[src/rtl/packet_store_if.sv]
// Bundles the packet store's streaming, RAM write, release and status signals.
// The slave modport is the packet store itself; the master modport is its environment.
interface packet_store_if;
    logic [15:0] in_tdata;
    logic        in_tvalid;
    logic        in_tlast;
    logic        in_tready;

    logic [7:0]  wr_a_addr;
    logic [15:0] wr_a_data;
    logic        wr_a_valid;

    logic [11:0] wr_b_addr;
    logic [15:0] wr_b_data;
    logic        wr_b_valid;

    logic [7:0]  out_tdata;
    logic        out_tvalid;
    logic        out_tready;

    logic [7:0]  rel_slot;
    logic        rel_valid;

    logic [8:0]  free_cnt;
    logic        err_trunc;
    logic        err_dbl_free;

    modport slave (
        input  in_tdata, in_tvalid, in_tlast,
        output in_tready,
        output wr_a_addr, wr_a_data, wr_a_valid,
        output wr_b_addr, wr_b_data, wr_b_valid,
        output out_tdata, out_tvalid,
        input  out_tready,
        input  rel_slot, rel_valid,
        output free_cnt, err_trunc, err_dbl_free
    );

    modport master (
        output in_tdata, in_tvalid, in_tlast,
        input  in_tready,
        input  wr_a_addr, wr_a_data, wr_a_valid,
        input  wr_b_addr, wr_b_data, wr_b_valid,
        input  out_tdata, out_tvalid,
        output out_tready,
        output rel_slot, rel_valid,
        input  free_cnt, err_trunc, err_dbl_free
    );
endinterface

[src/rtl/packet_store.sv]
// Packet buffer front end: allocates a slot per packet, stores payload and descriptor
// through registered RAM write ports, then hands the slot index downstream.
module packet_store #(
    parameter int N_SLOTS   = 16,
    parameter int MAX_WORDS = 16
) (
    input logic           aclk,
    input logic           aresetn,
    packet_store_if.slave bus
);

    localparam logic [4:0] MAXW = 5'(MAX_WORDS);

    typedef enum logic [2:0] {
        S_IDLE,
        S_ALLOC,
        S_RECV,
        S_DESC,
        S_PUSH
    } state_t;

    state_t               state_q, state_d;
    logic [N_SLOTS-1:0]   busy_q, busy_d;
    logic [7:0]           slot_q, slot_d;
    logic [4:0]           wcnt_q, wcnt_d;
    logic                 wrb_vld_q, wrb_vld_d;
    logic [11:0]          wrb_addr_q, wrb_addr_d;
    logic [15:0]          wrb_data_q, wrb_data_d;
    logic                 wra_vld_q, wra_vld_d;
    logic [7:0]           wra_addr_q, wra_addr_d;
    logic [15:0]          wra_data_q, wra_data_d;
    logic                 err_trunc_q, err_trunc_d;
    logic                 err_dbl_q, err_dbl_d;
    logic [8:0]           free_cnt_q, free_cnt_d;

    logic                 any_free;
    logic [7:0]           free_idx;
    logic                 rel_ok;
    logic                 room;
    logic                 beat;

    // Word count saturates at MAX_WORDS; the descriptor size includes the current word if it fits.
    function automatic logic [7:0] sat_size(input logic [4:0] w);
        if (w >= MAXW) begin
            return {3'b000, MAXW};
        end
        return {3'b000, w + 5'd1};
    endfunction

    function automatic logic [8:0] count_free(input logic [N_SLOTS-1:0] b);
        logic [8:0] c;
        c = '0;
        for (int i = 0; i < N_SLOTS; i++) begin
            if (!b[i]) begin
                c = c + 9'd1;
            end
        end
        return c;
    endfunction

    assign any_free = ~&busy_q;
    assign room     = (wcnt_q < MAXW);
    assign beat     = bus.in_tvalid && (state_q == S_RECV);

    always_comb begin
        free_idx = '0;
        for (int i = N_SLOTS - 1; i >= 0; i--) begin
            if (!busy_q[i]) begin
                free_idx = 8'(i);
            end
        end
    end

    // Only a busy, in-range slot may be released; anything else is flagged.
    always_comb begin
        rel_ok = 1'b0;
        for (int i = 0; i < N_SLOTS; i++) begin
            if (bus.rel_slot == 8'(i) && busy_q[i]) begin
                rel_ok = 1'b1;
            end
        end
    end

    always_comb begin
        state_d     = state_q;
        busy_d      = busy_q;
        slot_d      = slot_q;
        wcnt_d      = wcnt_q;
        wrb_vld_d   = 1'b0;
        wrb_addr_d  = wrb_addr_q;
        wrb_data_d  = wrb_data_q;
        wra_vld_d   = 1'b0;
        wra_addr_d  = wra_addr_q;
        wra_data_d  = wra_data_q;
        err_trunc_d = 1'b0;
        err_dbl_d   = 1'b0;

        if (bus.rel_valid) begin
            if (rel_ok) begin
                for (int i = 0; i < N_SLOTS; i++) begin
                    if (bus.rel_slot == 8'(i)) begin
                        busy_d[i] = 1'b0;
                    end
                end
            end else begin
                err_dbl_d = 1'b1;
            end
        end

        case (state_q)
            S_IDLE: begin
                if (any_free) begin
                    state_d = S_ALLOC;
                end
            end
            S_ALLOC: begin
                slot_d = free_idx;
                for (int i = 0; i < N_SLOTS; i++) begin
                    if (free_idx == 8'(i)) begin
                        busy_d[i] = 1'b1;
                    end
                end
                wcnt_d  = '0;
                state_d = S_RECV;
            end
            S_RECV: begin
                if (beat) begin
                    if (room) begin
                        wrb_vld_d  = 1'b1;
                        wrb_addr_d = {slot_q, wcnt_q[3:0]};
                        wrb_data_d = bus.in_tdata;
                        wcnt_d     = wcnt_q + 5'd1;
                    end
                    if (bus.in_tlast) begin
                        // Any dropped word leaves the count pinned at MAX_WORDS.
                        wra_vld_d   = 1'b1;
                        wra_addr_d  = slot_q;
                        wra_data_d  = {sat_size(wcnt_q), slot_q};
                        err_trunc_d = !room;
                        state_d     = S_DESC;
                    end
                end
            end
            S_DESC: begin
                state_d = S_PUSH;
            end
            S_PUSH: begin
                if (bus.out_tready) begin
                    state_d = S_IDLE;
                end
            end
            default: begin
                state_d = S_IDLE;
            end
        endcase

        free_cnt_d = count_free(busy_d);
    end

    always_ff @(posedge aclk) begin
        if (!aresetn) begin
            state_q     <= S_IDLE;
            busy_q      <= '0;
            slot_q      <= '0;
            wcnt_q      <= '0;
            wrb_vld_q   <= 1'b0;
            wrb_addr_q  <= '0;
            wrb_data_q  <= '0;
            wra_vld_q   <= 1'b0;
            wra_addr_q  <= '0;
            wra_data_q  <= '0;
            err_trunc_q <= 1'b0;
            err_dbl_q   <= 1'b0;
            free_cnt_q  <= 9'(N_SLOTS);
        end else begin
            state_q     <= state_d;
            busy_q      <= busy_d;
            slot_q      <= slot_d;
            wcnt_q      <= wcnt_d;
            wrb_vld_q   <= wrb_vld_d;
            wrb_addr_q  <= wrb_addr_d;
            wrb_data_q  <= wrb_data_d;
            wra_vld_q   <= wra_vld_d;
            wra_addr_q  <= wra_addr_d;
            wra_data_q  <= wra_data_d;
            err_trunc_q <= err_trunc_d;
            err_dbl_q   <= err_dbl_d;
            free_cnt_q  <= free_cnt_d;
        end
    end

    assign bus.in_tready    = (state_q == S_RECV);
    assign bus.out_tvalid   = (state_q == S_PUSH);
    assign bus.out_tdata    = slot_q;
    assign bus.wr_b_valid   = wrb_vld_q;
    assign bus.wr_b_addr    = wrb_addr_q;
    assign bus.wr_b_data    = wrb_data_q;
    assign bus.wr_a_valid   = wra_vld_q;
    assign bus.wr_a_addr    = wra_addr_q;
    assign bus.wr_a_data    = wra_data_q;
    assign bus.free_cnt     = free_cnt_q;
    assign bus.err_trunc    = err_trunc_q;
    assign bus.err_dbl_free = err_dbl_q;

endmodule
[src/flat_wrapper.sv]
// flat-port wrapper written by rule: the top's interface ports become plain ports
module packet_store_flat 
#(
    parameter int N_SLOTS   = 16,
    parameter int MAX_WORDS = 16
)
  (aclk, aresetn, bus_in_tdata, bus_in_tvalid, bus_in_tlast, bus_in_tready, bus_wr_a_addr, bus_wr_a_data, bus_wr_a_valid, bus_wr_b_addr, bus_wr_b_data, bus_wr_b_valid, bus_out_tdata, bus_out_tvalid, bus_out_tready, bus_rel_slot, bus_rel_valid, bus_free_cnt, bus_err_trunc, bus_err_dbl_free);
  packet_store_if bus_i ();
  input logic aclk;
  input logic aresetn;
  input wire logic [$bits(bus_i.in_tdata)-1:0] bus_in_tdata;
  input wire logic [$bits(bus_i.in_tvalid)-1:0] bus_in_tvalid;
  input wire logic [$bits(bus_i.in_tlast)-1:0] bus_in_tlast;
  output wire logic [$bits(bus_i.in_tready)-1:0] bus_in_tready;
  output wire logic [$bits(bus_i.wr_a_addr)-1:0] bus_wr_a_addr;
  output wire logic [$bits(bus_i.wr_a_data)-1:0] bus_wr_a_data;
  output wire logic [$bits(bus_i.wr_a_valid)-1:0] bus_wr_a_valid;
  output wire logic [$bits(bus_i.wr_b_addr)-1:0] bus_wr_b_addr;
  output wire logic [$bits(bus_i.wr_b_data)-1:0] bus_wr_b_data;
  output wire logic [$bits(bus_i.wr_b_valid)-1:0] bus_wr_b_valid;
  output wire logic [$bits(bus_i.out_tdata)-1:0] bus_out_tdata;
  output wire logic [$bits(bus_i.out_tvalid)-1:0] bus_out_tvalid;
  input wire logic [$bits(bus_i.out_tready)-1:0] bus_out_tready;
  input wire logic [$bits(bus_i.rel_slot)-1:0] bus_rel_slot;
  input wire logic [$bits(bus_i.rel_valid)-1:0] bus_rel_valid;
  output wire logic [$bits(bus_i.free_cnt)-1:0] bus_free_cnt;
  output wire logic [$bits(bus_i.err_trunc)-1:0] bus_err_trunc;
  output wire logic [$bits(bus_i.err_dbl_free)-1:0] bus_err_dbl_free;
  assign bus_i.in_tdata = bus_in_tdata;
  assign bus_i.in_tvalid = bus_in_tvalid;
  assign bus_i.in_tlast = bus_in_tlast;
  assign bus_in_tready = bus_i.in_tready;
  assign bus_wr_a_addr = bus_i.wr_a_addr;
  assign bus_wr_a_data = bus_i.wr_a_data;
  assign bus_wr_a_valid = bus_i.wr_a_valid;
  assign bus_wr_b_addr = bus_i.wr_b_addr;
  assign bus_wr_b_data = bus_i.wr_b_data;
  assign bus_wr_b_valid = bus_i.wr_b_valid;
  assign bus_out_tdata = bus_i.out_tdata;
  assign bus_out_tvalid = bus_i.out_tvalid;
  assign bus_i.out_tready = bus_out_tready;
  assign bus_i.rel_slot = bus_rel_slot;
  assign bus_i.rel_valid = bus_rel_valid;
  assign bus_free_cnt = bus_i.free_cnt;
  assign bus_err_trunc = bus_i.err_trunc;
  assign bus_err_dbl_free = bus_i.err_dbl_free;
  packet_store #(.N_SLOTS(N_SLOTS), .MAX_WORDS(MAX_WORDS)) u_core (.aclk(aclk), .aresetn(aresetn), .bus(bus_i));
endmodule
[config.mk]
export PLATFORM = asap7
export DESIGN_NAME = packet_store_flat
export DESIGN_NICKNAME = d
export VERILOG_FILES = /design/src/rtl/packet_store_if.sv /design/src/rtl/packet_store.sv /design/src/flat_wrapper.sv
export SDC_FILE = /design/constraint.sdc
export NUM_CORES = 1
export LEC_CHECK = 0
export BUFFER_PORTS_ARGS = -buffer_cell BUFx2_ASAP7_75t_R
export CAP_MARGIN = 25
export CORE_MARGIN = 2.5
export CORE_UTILIZATION = 48
export CORNER = TC
export CTS_CLUSTER_SIZE = 8
export DETAILED_ROUTE_END_ITERATION = 8
export PLACE_DENSITY = 0.74
export SLEW_MARGIN = 40
export SYNTH_ARGS = -nofsm -noshare
export SYNTH_HDL_FRONTEND = slang
export SYNTH_SLANG_ARGS = --single-unit
export TNS_END_PERCENT = 30
[constraint.sdc]
# times in ps, capacitances in fF
create_clock -name aclk -period 1060 [get_ports aclk]
set_input_delay 212 -clock aclk [delete_from_list [all_inputs] [get_ports aclk]]
set_output_delay 212 -clock aclk [all_outputs]
set_load 0.5 [all_outputs]
==> results.sh, run 1 <==
export IMPL_highest_ir_drop_seen_on_vdd_mv=1.96
export IMPL_ys_ff_latch=70
export IMPL_worst_ep_required_time_ps=1112
export IMPL_gp_congestion=0.625
export IMPL_fp_dieW_um=16.6
export IMPL_num_io_pins=105
export IMPL_tritoncts="built"
export IMPL_core_region_area_um2=131
export IMPL_tns_ps=0
export IMPL_hold_viol_final=0
export IMPL_most_frequent_cell_after_synthesis="INVx1"
export IMPL_cts_path_max_buffers=2
export IMPL_synth_largest_type_area_fraction_pct=31.5
export IMPL_clk_skew_ps=4.14
export IMPL_number_of_setup_violations_in_the_final_report=0
export IMPL_place_ws_ps=-0.311
export IMPL_clock_root_buffer="BUFx4"
export IMPL_vias_per_cell=6.98
export IMPL_critical_path_peak_fanout=4
export IMPL_r2r_endpoint="u_core.bus.free_cnt[3]"
export IMPL_path_common_cell="FAx1"
export IMPL_cts_inserted_buffers=9
export IMPL_synth_cell_area_um2=64.9
export IMPL_area_growth_syn_to_layout_pct=13.1
export IMPL_pin_count_of_the_biggest_net_entering_global_routing=60
export IMPL_dp_hpwl_um=1180
export IMPL_synth_top_flop_cell="DFFHQNx1"
export IMPL_fmaxAchievable_ghz=1.00
export IMPL_drt_wirelength_per_cell_um=2.11
export IMPL_timing_critical_path_arrival_ps=1049
export IMPL_clock_transition_at_the_register_clock_pins_on_the_worst_setup_and_hold_paths_after_cts_ps=23
export IMPL_ys_top_cells_by_area="DFFHQNx1 31%, OA211x2 7.6%, INVx1 5.5%, BUFx2 5.2%, AND2x2 5.1%"
export IMPL_count_of_hold_fix_buffers_inserted_at_cts=0
export IMPL_report_power_total_uw=273
export IMPL_placed_cell_areas_um2=71.4
export IMPL_synth_compound_gate_area_share_pct=25.0
export IMPL_hold_path_endpoint="u_core.state_q[0]"
export IMPL_synth_adder_area_share_pct=2.52
export IMPL_grt_setup_unrepaired="no"
export IMPL_final_cell_area_um2=73.4
export IMPL_number_of_global_route_vias_before_repair=4619
export IMPL_diodes=0
export IMPL_clock_sinks=70
export IMPL_floorplan_initialDensity_pct=49.5
export IMPL_finalCritPeriodShare_pct=94.1
export IMPL_grt_pass1_wl_um=2340
export IMPL_post_route_drc_count=0
export IMPL_die_height_um=16.6
export IMPL_cts_resized_gates=0
export IMPL_routed_via_count=4934
export IMPL_drt_initial_drc_count=112
export IMPL_gate_count_post_synth=543
export IMPL_synth_comb_area_leader="compound AO/OA/AOI/OAI gates"
export IMPL_worst_slack_setup_final_ps=62.6
export IMPL_max_stage_delay_on_crit_path_ps=66
export IMPL_synth_xor_xnor_area_share_pct=5.30
export IMPL_seq_area_frac_synth_pct=31.5
export IMPL_finalWorstPathRequiredPeriod_ps=997
export IMPL_worstHoldPathCells=1
export IMPL_syn_mean_instance_area_um2=0.119
export IMPL_post_cts_setup_buffer_count=0
export IMPL_synth_top_cell_by_area="DFFHQNx1"
export IMPL_timing_worst_slew_pin_value_ps=146
export IMPL_portBuffers=81
export IMPL_count_of_nets_left_with_antenna_violations_after_detail_routing=0
export IMPL_max_slew_headroom_pct=54.3
export IMPL_fin_nets=654
export IMPL_critical_path_class="input port to register"
export IMPL_nature_of_the_critical_path_endpoint="register"
export IMPL_reg2reg_setup_slack_ps=94
export IMPL_routed_wl_um=1490
export IMPL_layout_drive_gt1_share_pct=44.0
export IMPL_worstRegToRegCells=25
export IMPL_cellLeakagePower_uw=0.0694
export IMPL_status="finished clean"
export IMPL_floorplan_die_area_um2=276
export IMPL_timing_hold_worst_start="u_core.state_q[2]"
export IMPL_timing_max_cap_violations=0
export IMPL_crit_path_top_delay_cell="FAx1"
export IMPL_ys_types=45
export IMPL_synth_warning_count=1
export IMPL_r2r_start="u_core.busy_q[0]"
export IMPL_grt_use_total_pct=6.45
export IMPL_yosys_area_share_simple_pct=23.9
export IMPL_pwr_density_cell_nw_per_um2=3720
export IMPL_htree_levels=3
export IMPL_fraction_of_synthesis_flops_using_an_asynchronous_set_or_reset_pin_pct=0
export IMPL_finish_utilization_pct=56.0
export IMPL_final_max_slew_viol_count=0
export IMPL_drt_first_pass_iters=4
export IMPL_start_kind="input port"
export IMPL_synth_commonest_cells="81 x INVx1, 70 x DFFHQNx1, 46 x BUFx2, 42 x OA211x2, 38 x AND2x2"
export IMPL_std_cell_rows=42
export IMPL_total_overflow_reported_by_the_global_router=0
export IMPL_clk_insertion_delay_late_ps=65
export IMPL_hold_class="register to register"
==> layer usage <==
metal  GRT usage (%)  part of all wire [%]  routed length, µm
M7                 0                     0                  0
M6                 0                     0                  0
M5              2.69                   6.0                 90
M4              2.15                   8.7                130
M3              12.2                    45                673
M2              14.3                    40                594
==> power breakdown <==
part / internal, µW / switching (µW) / total [µW] / leakage [µW]
Clock: 31.0 / 31.1 / 62.1 / 0.00263
Combinational: 63.0 / 56.6 / 120 / 0.0513
Sequential: 88.2 / 3.05 / 91.3 / 0.0155
Total: 182 / 90.7 / 273 / 0.0694
==> cells in the final DEF, fill, tap and decap left out, types with 9 or more instances in the layout <==
| master | instances |
|---|---|
| OAI21x1 | 12 |
| AOI21x1 | 14 |
| OR2x2 | 33 |
| BUFx3 | 9 |
| AO21x1 | 27 |
| NAND2x1 | 22 |
| BUFx4 | 9 |
| INVx1 | 81 |
| OA211x2 | 42 |
| BUFx2 | 81 |
| DFFHQNx1 | 70 |
| NOR2x1 | 21 |
| OA21x2 | 15 |
| AND2x2 | 38 |
| TIELOx1 | 23 |
| OR3x1 | 20 |
| XNOR2x2 | 10 |
| AND3x1 | 16 |
==> sequential cells by signal, summed over array words and instances (netlist names) <==
signal	cells
u_core.bus.err_trunc	1
u_core.bus.out_tdata	4
u_core.bus.wr_b_valid	1
u_core.state_q	3
u_core.bus.wr_a_addr	3
u_core.bus.wr_b_addr	8
u_core.bus.wr_a_data	6
u_core.bus.free_cnt	5
u_core.wcnt_q	5
u_core.bus.wr_b_data	16
u_core.bus.wr_a_valid	1
u_core.busy_q	16
u_core.bus.err_dbl_free	1
==> per-stage QoR <==
step | hold WS, ps | instances
floorplan | 65.8 | 565
global placement | 69.4 | 688
detailed placement | 70.1 | 691
CTS | 70.7 | 707
global route | 72.4 | 707
finish | 71.7 | 707
==> final cells by class <==
type | count | area (µm²)
flip-flops and latches | 70 | 20.4
clock buffers | 11 | 1.56
inverters | 82 | 3.60
fillers | 671 | 57.6
multi-input cells | 339 | 36.8
tie cells | 23 | 1.01
repair buffers | 93 | 7.13
clock inverters | 5 | 0.452
well taps | 84 | 2.45
==> worst max-delay path: cells and delay by family <==
kind	cells	cell delay, ps
AO/OA/AOI/OAI	3	82
XOR/XNOR	5	194
adder cells (fa/ha/maj)	4	222
buffers and inverters	6	133
AND/OR/NAND/NOR	7	203
==> logic make-up (layout without fill, tap and decap cells) <==
logic type / after synthesis / after routing
AOI/OAI and AO/OA: 139 / 139
xor gates and xnor gates: 21 / 21
and+or+nand+nor: 170 / 170
adders and majority gates: 9 / 9
DFF: 70 / 70
buffers and inverters: 133 / 191
other: 1 / 23
==> how the worst max path moves through the flow <==
stage	from	to	slack, ps	cells past startpoint
final	bus_rel_slot[4]	u_core.bus.free_cnt[3]	63	25
after global routing	bus_rel_slot[4]	u_core.bus.free_cnt[3]	41	25
after CTS	bus_rel_slot[4]	u_core.bus.free_cnt[3]	67	25
after detailed placement	bus_rel_slot[4]	u_core.bus.free_cnt[3]	-0.3	25
after global placement	bus_rel_slot[4]	u_core.bus.free_cnt[3]	10	25
after floorplan	bus_rel_slot[4]	u_core.bus.free_cnt[3]	-68	23
Note: power is estimated with default switching activity, not from simulation.
==> run 2, diff against run 1 <==
--- a/config.mk
+++ b/config.mk
@@ -7,7 +7,7 @@
 export LEC_CHECK = 0
 export BUFFER_PORTS_ARGS = -buffer_cell BUFx2_ASAP7_75t_R
 export CAP_MARGIN = 25
-export CORE_MARGIN = 2.5
+export CORE_MARGIN = 1
 export CORE_UTILIZATION = 48
 export CORNER = TC
 export CTS_CLUSTER_SIZE = 8
==> run 2 against run 1 <==
Non-clock buffer count is the same. Flip-flop and latch count is the same. Hold slack lost 2.0 ps. Final cell count shrank 0.14%. Highest routed layer unchanged.
==> results.sh, run 2 (synthesis results as in run 1) <==
export IMPL_status="finished clean"
export IMPL_fmaxAchievable_ghz=0.999
export IMPL_number_of_global_route_vias_before_repair=4577
export IMPL_clock_transition_at_the_register_clock_pins_on_the_worst_setup_and_hold_paths_after_cts_ps=23
export IMPL_floorplan_die_area_um2=186
export IMPL_grt_pass1_wl_um=2090
export IMPL_placed_cell_areas_um2=71.4
export IMPL_layout_common_cells="81 x INVx1, 81 x BUFx2, 70 x DFFHQNx1"
export IMPL_num_io_pins=105
export IMPL_critical_path_peak_fanout=4
export IMPL_count_of_hold_fix_buffers_inserted_at_cts=0
export IMPL_gp_congestion=0.600
export IMPL_grt_use_total_pct=8.69
export IMPL_cts_resized_gates=0
export IMPL_dp_hpwl_um=1010
export IMPL_clock_sinks=70
export IMPL_final_cell_area_um2=73.7
export IMPL_portBuffers=81
export IMPL_clk_insertion_delay_late_ps=64
export IMPL_finish_utilization_pct=56.3
export IMPL_vias_per_cell=6.77
export IMPL_clk_skew_ps=4.11
export IMPL_nature_of_the_critical_path_endpoint="register"
export IMPL_routed_wl_um=1310
export IMPL_layout_drive_gt1_share_pct=43.9
export IMPL_drt_initial_drc_count=84
export IMPL_pin_count_of_the_biggest_net_entering_global_routing=60
export IMPL_highest_ir_drop_seen_on_vdd_mv=1.55
export IMPL_drt_first_pass_iters=4
export IMPL_tritoncts="built"
export IMPL_final_cells=706
export IMPL_fillers=700
export IMPL_cellLeakagePower_uw=0.0700
export IMPL_diodes=0
export IMPL_critical_path_class="input port to register"
export IMPL_hold_viol_final=0
export IMPL_pwr_density_cell_nw_per_um2=3830
export IMPL_die_height_um=13.6
export IMPL_cts_path_max_buffers=2
export IMPL_register_area_um2=20.4
export IMPL_floorplan_initialDensity_pct=49.5
export IMPL_finalCritPeriodShare_pct=94.5
export IMPL_timing_max_cap_violations=0
export IMPL_number_of_setup_violations_in_the_final_report=0
export IMPL_total_area_of_multi_input_combinational_cells_um2=36.8
export IMPL_cts_inserted_buffers=9
export IMPL_timing_worst_slew_pin_value_ps=146
export IMPL_drt_wirelength_per_cell_um=1.86
export IMPL_hold_class="register to register"
export IMPL_fp_dieW_um=13.6
export IMPL_finalWorstPathRequiredPeriod_ps=1001
export IMPL_post_cts_setup_buffer_count=0
export IMPL_area_growth_syn_to_layout_pct=13.7
export IMPL_total_overflow_reported_by_the_global_router=0
export IMPL_htree_levels=3
export IMPL_timing_critical_path_arrival_ps=1052
export IMPL_report_power_total_uw=282
export IMPL_placed_cells_incl_taps=691
export IMPL_count_of_nets_left_with_antenna_violations_after_detail_routing=0
export IMPL_grt_setup_unrepaired="no"
export IMPL_core_region_area_um2=131
export IMPL_worst_ep_required_time_ps=1111
export IMPL_final_max_slew_viol_count=0
export IMPL_max_slew_headroom_pct=54.4
export IMPL_clock_root_buffer="BUFx4"
export IMPL_post_route_drc_count=0
export IMPL_routed_via_count=4777
export IMPL_start_kind="input port"
export IMPL_std_cell_rows=42
export IMPL_fin_nets=654
## run 2: cell types whose count changed in the layout (fill, tap and decap cells not counted), sizes merged
cell / delta
BUF: +2
INV: -3
## run 2: per-layer routing
layer / track usage, % / wire length (µm) / vias to the layer above / share of wire, %
M1: - / - / 1896 / -
M2: 18.9 / 473 / 2539 / 36
M3: 17.9 / 636 / 283 / 48
M4: 2.41 / 152 / 59 / 12
M5: 3.02 / 52 / 0 / 4.0
M6: 0 / 0 / 0 / 0
M7: 0 / 0 / - / 0
## run 2: layout make-up
class / count / share of cell area (%)
clock buffers: 13 / 2.99
clock inverters: 2 / 0.237
inverters: 82 / 4.88
multi-input cells: 339 / 49.9
flip-flops and latches: 70 / 27.7
well taps: 84 / 3.32
tie cells: 23 / 1.36
repair buffers: 93 / 9.63
## run 2: critical path, cell delays in order
cell and delay (ps):
BUFx2 16, OR5x1 55, NOR3x1 30, AOI21x1 21
AO21x1 30, XOR2x2 35, XNOR2x2 37, FAx1 66
BUFx3 32, AND2x2 22, AO21x1 23, OR2x2 29
FAx1 60, INVx1 27, XNOR2x2 43, XOR2x2 37
FAx1 42, BUFx3 27, INVx1 16, FAx1 54
INVx2 16, XNOR2x2 38, NOR3x1 19, AND5x1 41
AO21x2 18
## run 2: where the power goes
group          switching (µW)  internal [µW]  total [µW]
Clock                    29.0           42.8        71.7
Sequential               2.98           88.3        91.3
Combinational            56.3           62.9         119
## run 2: final timing paths
path                            cells past startpoint               from  slack, ps                     end
worst min-delay path                                1  u_core.state_q[2]         70       u_core.state_q[0]
worst max-delay path                               25    bus_rel_slot[4]         59  u_core.bus.free_cnt[3]
worst min register to register                      1  u_core.state_q[2]         70       u_core.state_q[0]
worst max register to register                     25   u_core.busy_q[0]         94  u_core.bus.free_cnt[3]
## run 2: through the flow
step	TNS (ps)	hold WS (ps)	worst slack, ps
after detailed placement	-2.90	70.3	-2.90
after global placement	0	69.3	10.5
after global routing	0	72.5	24.7
final	0	69.7	58.6
after floorplan	-220	65.8	-67.9
after CTS	0	69.6	64.9
==> run 3, diff against run 2 <==
--- a/config.mk
+++ b/config.mk
@@ -13,6 +13,7 @@
 export CTS_CLUSTER_SIZE = 8
 export DETAILED_ROUTE_END_ITERATION = 8
 export PLACE_DENSITY = 0.74
+export REMOVE_ABC_BUFFERS = 1
 export SLEW_MARGIN = 40
 export SYNTH_ARGS = -nofsm -noshare
 export SYNTH_HDL_FRONTEND = slang
==> run 3 against run 2 <==
Global-route usage grew 0.10 points. Final cell count is 0.42% higher. Combinational power hardly changed. Final area fell by 0.26%. Critical path depth is 1 lower. Critical path type unchanged.
==> results.sh, run 3 (synthesis results as in run 1) <==
export IMPL_cp_startpoint="bus_rel_slot[3]"
export IMPL_clk_insertion_delay_late_ps=64
export IMPL_gp_congestion=0.555
export IMPL_number_of_global_route_vias_before_repair=4570
export IMPL_layout_common_cells="82 x BUFx2, 81 x INVx1, 70 x DFFHQNx1"
export IMPL_clock_root_buffer="BUFx4"
export IMPL_critical_path_class="input port to register"
export IMPL_finalWorstPathRequiredPeriod_ps=995
export IMPL_grt_setup_unrepaired="no"
export IMPL_number_of_buffers_and_inverters_on_the_critical_path=5
export IMPL_area_growth_syn_to_layout_pct=13.4
export IMPL_die_height_um=13.6
export IMPL_clock_transition_at_the_register_clock_pins_on_the_worst_setup_and_hold_paths_after_cts_ps=23
export IMPL_final_common_cell="BUFx2"
export IMPL_timing_critical_path_arrival_ps=1046
export IMPL_portBuffers=81
export IMPL_path_common_cell="FAx1"
export IMPL_vias_per_cell=6.88
export IMPL_max_stage_delay_on_crit_path_ps=66
export IMPL_timing_worst_slew_pin_value_ps=151
export IMPL_number_of_setup_violations_in_the_final_report=0
export IMPL_pin_count_of_the_biggest_net_entering_global_routing=60
export IMPL_drt_wirelength_per_cell_um=1.87
export IMPL_grt_pass1_wl_um=2100
export IMPL_cts_path_max_buffers=2
export IMPL_count_of_nets_left_with_antenna_violations_after_detail_routing=0
export IMPL_fmaxAchievable_ghz=1.00
export IMPL_critical_path_cell_count=24
export IMPL_critical_path_peak_fanout=4
export IMPL_layout_drive_gt1_share_pct=44.2
export IMPL_post_route_drc_count=0
export IMPL_status="finished clean"
export IMPL_routed_wl_um=1320
export IMPL_setup_worst_path_end="u_core.bus.free_cnt[3]"
export IMPL_clock_sinks=70
export IMPL_floorplan_initialDensity_pct=49.5
export IMPL_drt_initial_drc_count=73
export IMPL_num_io_pins=105
export IMPL_grt_use_total_pct=8.79
export IMPL_wl_on_m2_um=495
export IMPL_detailroute_wirelength_m3_um=619
export IMPL_nature_of_the_critical_path_endpoint="register"
export IMPL_clk_skew_ps=4.56
export IMPL_max_slew_headroom_pct=52.8
export IMPL_timing_max_cap_violations=0
export IMPL_fp_dieW_um=13.6
export IMPL_hold_worst_slack_ps=70.4
export IMPL_fillers=719
export IMPL_pwr_density_cell_nw_per_um2=3640
export IMPL_fin_nets=656
export IMPL_std_cell_rows=42
export IMPL_final_max_slew_viol_count=0
export IMPL_critical_path_cell_sequence="BUFx2 -> OR5x1 -> NOR3x1 -> NAND2x1 -> AO32x1 -> XOR2x2 -> XNOR2x2 -> FAx1 -> BUFx3 -> OR3x1 -> OAI22x1 -> OR2x2 -> FAx1 -> INVx1 -> XNOR2x2 -> XOR2x2 -> FAx1 -> INVx1 -> FAx1 -> INVx2 -> XNOR2x2 -> NOR3x1 -> AND5x1 -> AO21x2"
export IMPL_highest_ir_drop_seen_on_vdd_mv=1.85
export IMPL_hold_class="register to register"
export IMPL_tritoncts="built"
export IMPL_report_power_total_uw=268
export IMPL_critical_path_top_delay_family="adder cells"
export IMPL_diodes=0
export IMPL_start_kind="input port"
export IMPL_finish_utilization_pct=56.1
export IMPL_r2r_endpoint="u_core.bus.free_cnt[3]"
export IMPL_cts_inserted_buffers=9
export IMPL_finalCritPeriodShare_pct=93.9
export IMPL_routed_via_count=4876
export IMPL_reg2reg_setup_slack_ps=101
export IMPL_count_of_hold_fix_buffers_inserted_at_cts=0
export IMPL_htree_levels=3
export IMPL_total_overflow_reported_by_the_global_router=0
export IMPL_drt_first_pass_iters=4
export IMPL_floorplan_die_area_um2=186
export IMPL_worst_ep_required_time_ps=1111
export IMPL_worstRegToRegCells=24
export IMPL_cellLeakagePower_uw=0.0695
export IMPL_core_region_area_um2=131
export IMPL_r2r_start="u_core.busy_q[0]"
export IMPL_dp_hpwl_um=1020
export IMPL_crit_path_top_delay_cell="FAx1"
export IMPL_detailroute_wirelength_m4_um=150
export IMPL_hold_viol_final=0
## run 3: changes by cell type in the layout (fill, tap and decap cells not counted)
cell / previous run / this run
BUFx24: 2 / 0
BUFx12f: 0 / 1
BUFx4f: 1 / 3
INVx6: 0 / 1
BUFx2: 81 / 82
## run 3: metrics by stage
step                      cell area, µm²  instances  setup TNS [ps]  setup WS [ps]
final                               73.6        709               0           64.9
after global routing                73.6        709               0           43.8
after CTS                           73.1        706               0           18.7
after detailed placement            71.3        690            -137          -45.6
after global placement              70.9        687           -41.6          -24.4
after floorplan                     61.8        514            -146          -55.7
## run 3: worst min path at each step
stage          slack (ps)           endpoint         startpoint  cells after the start
2_1_floorplan          66  u_core.state_q[0]  u_core.state_q[2]                      1
3_3_place_gp           69  u_core.state_q[0]  u_core.state_q[2]                      1
3_5_place_dp           70  u_core.state_q[0]  u_core.state_q[2]                      1
4_1_cts                69  u_core.state_q[0]  u_core.state_q[2]                      1
5_1_grt                74  u_core.state_q[0]  u_core.state_q[2]                      1
6_report               70  u_core.state_q[0]  u_core.state_q[2]                      1
## run 3: repair_timing
item	in CTS	in global routing
endpoints found under the hold margin	0	0
setup buffers	0	1
setup endpoints to repair	0	1
resized for setup	0	0
## run 3: worst reg2reg max path, stage delays in order, from the launching register on
cell,delay [ps]
DFFHQNx1,87
NOR2x2,24
AND3x1,34
AOI211x1,53
AND2x2,44
AO21x1,25
XOR2x2,36
XNOR2x2,36
FAx1,66
BUFx3,32
OR3x1,30
OAI22x1,17
OR2x2,28
FAx1,58
INVx1,27
XNOR2x2,44
XOR2x2,38
FAx1,53
INVx1,26
FAx1,54
INVx2,16
XNOR2x2,38
NOR3x1,20
AND5x1,44
AO21x2,18
## run 3: layout make-up
type	instances	area [µm²]	area share, %
flip-flops and latches	70	20.4	27.8
repair buffers	95	7.48	10.2
tie cells	23	1.01	1.37
clock buffers	13	1.52	2.06
inverters	82	3.60	4.90
clock inverters	3	0.292	0.396
well taps	84	2.45	3.33
multi-input cells	339	36.8	50.0
## run 3: power by group
group | internal, µW | total, µW | switching [µW]
registers | 88.2 | 91.2 | 2.97
clock network | 27.4 | 57.3 | 29.9
logic | 63.2 | 119 | 55.9
total | 179 | 268 | 88.8
## run 3: layer usage
layer	global-route usage [%]	up-vias	share of wire, %
M2	19.0	2606	37
M5	3.15	0	4.4
M1	-	1904	-
M6	0	0	0
M3	17.5	301	47
M4	3.32	65	11
M7	0	-	0
